File: config.mk
export PLATFORM = ihp-sg13g2
export DESIGN_NAME = hazard_controller
export DESIGN_NICKNAME = d
export VERILOG_FILES = /design/src/rtl/hazard_controller.sv
export SDC_FILE = /design/constraint.sdc
export NUM_CORES = 1
export LEC_CHECK = 0
export BUFFER_PORTS_ARGS = -buffer_cell sg13g2_buf_2
export CORE_UTILIZATION = 55
export CTS_CLUSTER_DIAMETER = 150
export DETAILED_ROUTE_END_ITERATION = 10
export PLACE_DENSITY = 0.93
export SYNTH_ARGS = -nofsm -noshare
export SYNTH_HDL_FRONTEND = slang
export SYNTH_SLANG_ARGS = --single-unit
File: constraint.sdc
create_clock -name Clock -period 1.85 [get_ports Clock]
set_input_delay 0.185 -clock Clock [delete_from_list [all_inputs] [get_ports Clock]]
set_output_delay 0.185 -clock Clock [all_outputs]
set_load 0.01 [all_outputs]
File: src/rtl/hazard_controller.sv
// RAW hazard detector and branch flush sequencer for a 5-stage MIPS pipeline.
// Tracks in-flight destinations beside ID and drives stall/bubble/flush plus a stall-cycle counter.
//
// state | meaning
// RUN   | normal operation, hazards evaluated, branch may start a flush
// FLUSH | extra IF/ID flush cycles after a taken branch, ID ignored
module hazard_controller #(
  parameter int DEPTH      = 3,
  parameter int FWD_EN     = 1,
  parameter int BR_PENALTY = 1
) (
  input  logic        Clock,
  input  logic        Reset,
  input  logic        ID_Valid,
  input  logic [4:0]  ID_rs,
  input  logic [4:0]  ID_rt,
  input  logic        ID_UsesRs,
  input  logic        ID_UsesRt,
  input  logic        ID_RegWrite,
  input  logic        ID_MemRead,
  input  logic [4:0]  ID_rDest,
  input  logic        BranchTaken,
  output logic        Stall_PC,
  output logic        Stall_IFID,
  output logic        Bubble_IDEX,
  output logic        Flush_IFID,
  output logic [15:0] StallCycles
);

  typedef enum logic {RUN, FLUSH} state_t;

  state_t           state_q, state_n;
  logic [2:0]       cnt_q, cnt_n;
  logic [DEPTH-1:0] valid_q;
  logic [4:0]       dest_q [DEPTH];
  logic             load_ex_q;   // only the EX entry's load flag is ever consulted
  logic [DEPTH-1:0] qual;
  logic             match_rs, match_rt;
  logic             run, hazard, issue, br_go;

  always_comb begin
    qual     = '0;
    match_rs = 1'b0;
    match_rt = 1'b0;
    for (int k = 0; k < DEPTH; k++) begin
      if (FWD_EN != 0) qual[k] = (k == 0) && load_ex_q;
      else             qual[k] = (k < DEPTH - 1);
      if (qual[k] && valid_q[k] && (dest_q[k] == ID_rs)) match_rs = 1'b1;
      if (qual[k] && valid_q[k] && (dest_q[k] == ID_rt)) match_rt = 1'b1;
    end
    match_rs = match_rs && (ID_rs != 5'd0);
    match_rt = match_rt && (ID_rt != 5'd0);
  end

  assign run    = (state_q == RUN);
  assign hazard = ID_Valid && run &&
                  ((ID_UsesRs && match_rs) || (ID_UsesRt && match_rt));
  assign issue  = ID_Valid && ID_RegWrite && (ID_rDest != 5'd0) && !hazard && run;
  assign br_go  = run && BranchTaken && ID_Valid && !hazard;

  always_ff @(posedge Clock) begin
    if (Reset) begin
      state_q <= RUN;
      cnt_q   <= 3'd0;
    end else begin
      state_q <= state_n;
      cnt_q   <= cnt_n;
    end
  end

  always_comb begin
    state_n = state_q;
    cnt_n   = cnt_q;
    case (state_q)
      RUN: begin
        if (br_go && (BR_PENALTY > 1)) begin
          state_n = FLUSH;
          cnt_n   = 3'(BR_PENALTY - 1);
        end
      end
      FLUSH: begin
        cnt_n = cnt_q - 3'd1;
        if (cnt_q == 3'd1) state_n = RUN;
      end
      default: state_n = RUN;
    endcase
  end

  always_comb begin
    Stall_PC    = hazard && !Reset;
    Stall_IFID  = hazard && !Reset;
    Bubble_IDEX = hazard && !Reset;
    Flush_IFID  = !Reset && (run ? br_go : 1'b1);
  end

  always_ff @(posedge Clock) begin
    if (Reset) begin
      valid_q   <= '0;
      load_ex_q <= 1'b0;
      for (int k = 0; k < DEPTH; k++) dest_q[k] <= 5'd0;
    end else begin
      valid_q   <= {valid_q[DEPTH-2:0], issue};
      load_ex_q <= ID_MemRead;
      dest_q[0] <= ID_rDest;
      for (int k = 1; k < DEPTH; k++) dest_q[k] <= dest_q[k-1];
    end
  end

  always_ff @(posedge Clock) begin
    if (Reset) StallCycles <= 16'd0;
    else if (Stall_PC && (StallCycles != 16'hFFFF)) StallCycles <= StallCycles + 16'd1;
  end

endmodule

Word-level counts from Yosys, hierarchy flattened. Memories as Yosys holds them, arrays and structs flattened. Cells that the tools add are included.

Word-level logic and storage cells: 52. Output and inout port bits: 20. Bits in latches: 0. Memories kept: 1. Bits in registers: 22. Memory bits (read-only): 0. Memory bits (writable): 15. Input port bits: 23.

Memories: dest_q (words 3, width 5, read ports 2, clocked after Yosys merged registers in 0, wr ports 3, line 35) `logic [4:0] dest_q [DEPTH];`.

Reductions and logical operators: 26. Equal/unequal tests: 4. Order comparisons: 0. $mul: 0. Bitwise operators: 4. Divide/modulo/power cells: 0. Shifts and indexed selects: 0. Mux-type cells: 10. $add $sub $neg: 2.

Operators by type and width (number): logical AND 1 bit (19); adder 16 x 1 -> 16 bit (second input constant) (1); != test 16 bit (second input constant) (1); two-way mux 5 bit (3); nonzero test 5 bit (3); == test 5 bit (2); two-way mux 1 bit (7); == test 3 x 1 -> 1 bit (second input constant) (1); bitwise OR 1 bit (3); subtractor 3 x 1 -> 3 bit (second input constant) (1); logical NOT 1 bit (2); OR reduction 2 bit (1); logical OR 1 bit (1); inverter 1 bit (1).

Logic depth before layout (Yosys ltp). Gate-level depths: netlist (run 1). An unclocked memory read counts as a cell.

Depth in word-level cells: 12. Depth in mapped cells: 8.

Worst setup path after synthesis (run 1). No wires, ideal clock.

Path type: register to register. Start point: register StallCycles[0]. End point: register StallCycles[1]. Cell stages (with the launch flop): 9. Path slack: 0.538 ns. Period minus slack after synthesis: 1.312 ns. Path buffers: 2. Arrival: 1.187 ns. Setup time: 0.126 ns. Data required time: 1.724 ns. Cell sequence: dfrbpq_1 -> and4_2 -> and4_1 -> and2_2 -> a221oi_1 -> buf_4 -> buf_16 -> a21o_1 -> a21oi_2.

Longest elaborated chain between the ends: 2. Elaborated cells on any way between the ends: 3. Those cells by class: add/sub (1); eq/ne (1); reduce/logical (1).

Ends and longest elaborated chain: start, declared (line 27) `output logic [15:0] StallCycles`; start signal, assigned (line 111) `else if (Stall_PC && (StallCycles != 16'hFFFF)) StallCycles <= StallCycles + 16'd1;`; branches (longest 2 deep; another with adder 16 x 1 -> 16 bit).

Several ways; the timed one is not identified. A chain may end at the register's enable or synchronous reset.

==> flow_metrics.env, run 1 <==
export IMPL_run_status="completed"
export IMPL_critical_path_slowest_cell="a221oi_1"
export IMPL_holdCritStartpoint="ID_MemRead"
export IMPL_synth_yosys_seq_area_share=0.4818
export IMPL_startpoint_types="flop"
export IMPL_post_synth_inst_count=162
export IMPL_synth_compound_area_share=0.07997
export IMPL_root_buffer="buf_4"
export IMPL_first_iter_violations=98
export IMPL_fp_rows=18
export IMPL_grt_setup_unrepaired="no"
export IMPL_metal3WireLength_um=1790
export IMPL_io_pins=43
export IMPL_cp_data_arrival_time_ns=1.78
export IMPL_timing_max_cap_violations=0
export IMPL_register_area_um2=1323
export IMPL_nFillCells=235
export IMPL_routedWlPerCell_um=20.67
export IMPL_synth_mux_area_frac=0.03966
export IMPL_dr_wl_metal4_um=102
export IMPL_post_synth_main_area_contributors="dfrbpq_1 (48%), nand3_1 (5.0%), mux2_1 (4.0%), nor2b_1 (3.6%), and4_1 (3.2%)"
export IMPL_syn_to_layout_area_delta_pct=22.27
export IMPL_clock_fmax_ghz=0.5883
export IMPL_finalCriticalPeriod_ns=1.700
export IMPL_detail_route_vias_per_cell=5.417
export IMPL_yosys_warns=1
export IMPL_drive_above_1_share=0.2298
export IMPL_synth_avg_cell_area_um2=16.95
export IMPL_post_synth_xor_area_fraction=0.06345
export IMPL_total_power_mw=1.076
export IMPL_synthesis_area_um2=2745
export IMPL_p_per_area_nw_per_um2=320.5
export IMPL_floorplan_initialDensity=0.5757
export IMPL_route_final_wire_length_um=4858
export IMPL_hold_path_class="in2reg"
export IMPL_die_h_um=105.7
export IMPL_synth_simple_gate_area_share=0.2710
export IMPL_drt_antenna_violating_nets=0
export IMPL_criticalPathCategory="reg2reg"
export IMPL_cts_max_path_buffers=2
export IMPL_grt_antenna_before_repair=0
export IMPL_routedLengthmetal2_um=2965
export IMPL_grt_first_pass_wirelength_um=7992
export IMPL_worst_setup_hold_path_clk_slew_ns=0.05
export IMPL_post_route_util=0.7040
export IMPL_core_region_area_um2=4768
export IMPL_antenna_cells=0
export IMPL_die_area_um2=11160
export IMPL_number_of_max_fanout_violations_in_the_final_report=0
export IMPL_cts_sink_count=27
export IMPL_via_count_of_the_first_global_routing_pass=1257
export IMPL_critical_path_reg2reg_startpoint="dest_q[0][3]"
export IMPL_period_share=0.9188
export IMPL_cp_endpoint_kind="flop"
export IMPL_number_of_design_rule_violations_left_after_detail_routing=0
export IMPL_synth_seq_cells=27
export IMPL_fp_dieW_um=105.7
export IMPL_gp_congestion=0.4738
export IMPL_fin_setup_tns_ns=0
export IMPL_cts_buffers_inserted=5
export IMPL_report_final_hold_viol_count=0
export IMPL_finish_net_count=259
export IMPL_setup_viol_count_final=0
export IMPL_synth_area_leader_cell="dfrbpq_1"
export IMPL_multi_input_comb_area_um2=1246
export IMPL_dp_hpwl_um=3947
export IMPL_ctsHtreeMaxLevel=2
export IMPL_timing_max_slew_rel_slack=0.7889
export IMPL_pin_count_of_the_biggest_net_entering_global_routing=9
export IMPL_tapCellCount=0
export IMPL_via_count=1273
export IMPL_max_vdd_ir_drop_mv=2.587
export IMPL_worstPathRequired_ns=1.93
export IMPL_synth_comb_area_leader="simple AND/OR/NAND/NOR gates"
export IMPL_detailedRoute_firstPassIterationCount=4
export IMPL_cts_resized_gates=0
export IMPL_critPathMaxStageDelay_ns=0.48
export IMPL_timing_final_max_slew_violations=0
export IMPL_worstMarginPinSlew_ns=0.5293
export IMPL_hold_buffers=0
export IMPL_final_setup_skew_ns=0.002925
export IMPL_critical_path_peak_fanout=8
export IMPL_grt_util_all_layers=0.06538
export IMPL_clk_insertion_delay_late_ns=0.19
export IMPL_commonest_non_fill_non_tap_cell_in_the_layout="buf_2"
export IMPL_static_leakage_nw=103.6
export IMPL_global_route_overflow_total=0
export IMPL_numPortBuffers=42
export IMPL_timing_critical_path_from="dest_q[0][3]"
export IMPL_worst_path_most_repeated_cell="nand3_1"
export IMPL_layout_common_cells="buf_2 (42), dfrbpq_1 (27), tiehi (27)"
export IMPL_synth_top_cell_area_share=0.4818
export IMPL_cts_tree="built"
export IMPL_post_cts_setup_buffer_count=0
export IMPL_path_cells="xnor2_1 -> and4_1 -> nand3_1 -> a221oi_1 -> buf_8 -> nand3_1 -> mux2_1"
export IMPL_synthDistinctLibCells=28
==> synth_stat cells <==
cell      count
dfrbpq_1     27
nand3_1      15
inv_1        12
nor2_1       12
nor2b_1      11
and2_1        6
and4_1        6
buf_1         6
mux2_1        6
nand2_1       6
nor3_1        6
xnor2_1       6
xor2_1        6
a21o_1        5
a21oi_1       4
a21oi_2       4
and3_1        4
nor4_1        4
a221oi_1      3
nand4_1       3
o21ai_1       2
or2_1         2
and2_2        1
and4_2        1
buf_16        1
buf_4         1
nand2b_1      1
tiehi         1
==> through the flow <==
step	hold WS (ns)	worst slack, ns	cell area (um2)	instances
5_1_grt	0.1273	0.001784	3357	235
6_report	0.1382	0.1502	3357	235
3_5_place_dp	0.3100	0.1499	3279	229
3_3_place_gp	0.3053	0.2441	3279	229
4_1_cts	0.1316	0.1465	3357	235
2_1_floorplan	0.2751	0.5375	2934	188
==> power breakdown <==
group          internal (mW)  switching (mW)  total (mW)
clock                  0.102           0.121       0.222
combinational         0.0269          0.0294      0.0563
sequential             0.793         0.00396       0.797
==> routing by layer <==
layer	vias to the layer above	GRT usage	share of wire
Metal1	701	-	-
Metal5	-	0	0
Metal3	25	0.08675	0.37
Metal4	0	0	0.021
Metal2	547	0.1881	0.61
==> registers in the layout, summed over array words and instances (netlist names) <==
signal / flops
StallCycles: 16
dest_q: 5
cnt_q: 3
load_ex_q: 1
state_q: 1
valid_q: 1
==> final timing paths <==
path,endpoint,slack [ns],depth (start not counted)
worst min register to register,cnt_q[0],0.33,2
worst min-delay path,load_ex_q,0.14,2
worst max-delay path,StallCycles[3],0.15,7
worst max register to register,StallCycles[3],0.15,7
==> cells by family after synthesis <==
| group | count (synthesis) |
|---|---|
| AOI/OAI and AO/OA | 18 |
| xor gates and xnor gates | 12 |
| buffers and inverters | 20 |
| DFF | 27 |
| muxes | 6 |
| other | 1 |
| and+or+nand+nor | 78 |
==> worst max-delay path, delay by kind of cell, from the launching register on <==
| kind | cells | cell delay (ns) |
|---|---|---|
| xor+xnor | 1 | 0.12 |
| buf+inv | 1 | 0.20 |
| simple gates | 3 | 0.44 |
| compound gates | 1 | 0.48 |
| mux | 1 | 0.15 |
| flops | 1 | 0.21 |
==> cell type report <==
cell class,count,share of cell area
clock buffers,5,0.02162
clock inverters,1,0.001622
inverters,12,0.01946
multi-input cells,114,0.3714
flip-flops and latches,27,0.3941
tie cells,27,0.05838
repair buffers,49,0.1335
(Power assumes the default switching activity.)
==> inputs of run 2 (changes only) <==
Settings changed: CORE_MARGIN from default to 17, PLACE_DENSITY 0.93 to 0.8.
==> flow_metrics.env, run 2 (same netlist as run 1, synthesis figures left out) <==
export IMPL_multi_input_comb_area_um2=1246
export IMPL_p_comb_frac=0.053
export IMPL_final_setup_skew_ns=0.003418
export IMPL_tapCellCount=0
export IMPL_largest_register_ff_count=16
export IMPL_clock_fmax_ghz=0.6375
export IMPL_fp_rows=18
export IMPL_finalCriticalPeriod_ns=1.569
export IMPL_worstMarginPinSlew_ns=0.3166
export IMPL_cts_tree="built"
export IMPL_detail_route_vias_per_cell=5.419
export IMPL_global_route_overflow_total=0
export IMPL_detailedRoute_firstPassIterationCount=4
export IMPL_routedLengthmetal2_um=2858
export IMPL_holdPathEnd="StallCycles[4]"
export IMPL_cts_sink_count=27
export IMPL_holdCritStartpoint="Reset"
export IMPL_critical_path_peak_fanout=8
export IMPL_grt_first_pass_wirelength_um=7970
export IMPL_dp_hpwl_um=4076
export IMPL_critPathMaxStageDelay_ns=0.32
export IMPL_total_power_mw=1.079
export IMPL_syn_to_layout_area_delta_pct=21.48
export IMPL_static_leakage_nw=102.5
export IMPL_antenna_cells=0
export IMPL_cp_endpoint_kind="flop"
export IMPL_cts_buffers_inserted=5
export IMPL_drive_above_1_share=0.2308
export IMPL_reg_top3="StallCycles x16, dest_q x5, cnt_q x3"
export IMPL_hold_path_class="in2reg"
export IMPL_run_status="completed"
export IMPL_core_region_area_um2=4768
export IMPL_detailed_place_area_um2=3257
export IMPL_nFillCells=253
export IMPL_first_iter_violations=43
export IMPL_final_hold_worst_slack_ns=0.1358
export IMPL_gp_congestion=0.4845
export IMPL_numPortBuffers=42
export IMPL_register_area_um2=1323
export IMPL_path_buf_inv=1
export IMPL_route_final_wire_length_um=4836
export IMPL_timing_max_cap_violations=0
export IMPL_p_per_area_nw_per_um2=323.4
export IMPL_cp_data_arrival_time_ns=1.66
export IMPL_root_buffer="buf_4"
export IMPL_critical_path_slowest_cell="a221oi_1"
export IMPL_fin_area_um2=3335
export IMPL_timing_max_slew_rel_slack=0.8737
export IMPL_grt_setup_unrepaired="no"
export IMPL_ctsHtreeMaxLevel=2
export IMPL_setup_viol_count_final=0
export IMPL_io_pins=43
export IMPL_power_switching_uw=156.5
export IMPL_clk_insertion_delay_late_ns=0.20
export IMPL_post_place_cells=228
export IMPL_grt_util_all_layers=0.06727
export IMPL_drt_antenna_violating_nets=0
export IMPL_die_area_um2=10950
export IMPL_pin_count_of_the_biggest_net_entering_global_routing=9
export IMPL_pre_cts_ws_ns=0.2735
export IMPL_floorplan_initialDensity=0.5757
export IMPL_internal_power_uw=922.1
export IMPL_hold_path_cell_count=2
export IMPL_worst_setup_hold_path_clk_slew_ns=0.05
export IMPL_setup_ws_final_ns=0.2814
export IMPL_critical_path_reg2reg_startpoint="dest_q[0][4]"
export IMPL_worst_r2r_setup_slack_ns=0.28
export IMPL_max_vdd_ir_drop_mv=2.713
export IMPL_report_final_hold_viol_count=0
export IMPL_via_count_of_the_first_global_routing_pass=1273
export IMPL_registers_top_by_ff_count="StallCycles"
export IMPL_worstPathRequired_ns=1.94
export IMPL_timing_final_max_slew_violations=0
export IMPL_post_cts_setup_buffer_count=0
export IMPL_cts_resized_gates=0
export IMPL_p_sw_frac=0.1451
export IMPL_criticalPathCategory="reg2reg"
export IMPL_path_cells="xor2_1 -> nor3_1 -> nand3_1 -> a221oi_1 -> buf_2 -> nand3_1 -> mux2_1"
export IMPL_layout_common_cells="buf_2 (43), dfrbpq_1 (27), tiehi (27)"
export IMPL_final_cells=234
export IMPL_cts_max_path_buffers=2
export IMPL_startpoint_types="flop"
export IMPL_fin_setup_tns_ns=0
export IMPL_seq_power_share=0.739
export IMPL_worst_path_most_repeated_cell="nand3_1"
export IMPL_routedWlPerCell_um=20.67
export IMPL_via_count=1268
export IMPL_commonest_non_fill_non_tap_cell_in_the_layout="buf_2"
export IMPL_fp_dieW_um=104.7
export IMPL_period_share=0.8479
export IMPL_number_of_design_rule_violations_left_after_detail_routing=0
export IMPL_finish_net_count=258
export IMPL_post_route_util=0.6994
export IMPL_die_h_um=104.7
export IMPL_clockPowerShare=0.208
export IMPL_dr_wl_metal4_um=52
export IMPL_grt_antenna_before_repair=0
export IMPL_route_top_layer_used="Metal4"
export IMPL_cp_top_delay_family="simple AND/OR/NAND/NOR gates"
export IMPL_hold_buffers=0
export IMPL_metal3WireLength_um=1926
export IMPL_worst_r2r_cell_count=7
export IMPL_number_of_max_fanout_violations_in_the_final_report=0
export IMPL_timing_rr_end="StallCycles[3]"
==> run 2: changes by cell type in the layout (fill, tap and decap cells not counted), sizes merged <==
cell | before | now
buf | 54 | 53
==> run 2: worst max-delay path by stage <==
stage,from,to,slack [ns],cells after the start
after floorplan,StallCycles[0],StallCycles[1],0.54,8
after global placement,ID_rs[1],StallCycles[3],0.31,8
after detailed placement,ID_rs[1],StallCycles[3],0.27,8
after CTS,dest_q[0][4],StallCycles[3],0.29,7
after global routing,dest_q[0][4],StallCycles[3],0.07,7
final,dest_q[0][4],StallCycles[3],0.28,7
==> run 2: cell type report <==
class / count / share of cell area
timing repair buffer: 48 / 0.1279
multi-input combinational: 114 / 0.3738
tie: 27 / 0.05876
clock inverter: 1 / 0.001632
inverter: 12 / 0.01959
sequential: 27 / 0.3966
clock buffer: 5 / 0.02176
==> run 2: power groups by stage <==
| stage | logic [mW] | clock network [mW] | registers, mW |
|---|---|---|---|
| 2_1_floorplan | 0.0313 | 0 | 0.807 |
| 3_3_place_gp | 0.0537 | 0 | 0.808 |
| 3_5_place_dp | 0.0559 | 0 | 0.808 |
| 4_1_cts | 0.0561 | 0.229 | 0.797 |
| 5_1_grt | 0.0633 | 0.250 | 0.796 |
| 6_report | 0.0572 | 0.224 | 0.797 |
==> run 2: layer usage <==
metal   vias to the layer above  track usage
Metal1                      697            -
Metal2                      557       0.1888
Metal3                       14      0.09292
Metal4                        0            0
Metal5                        -            0
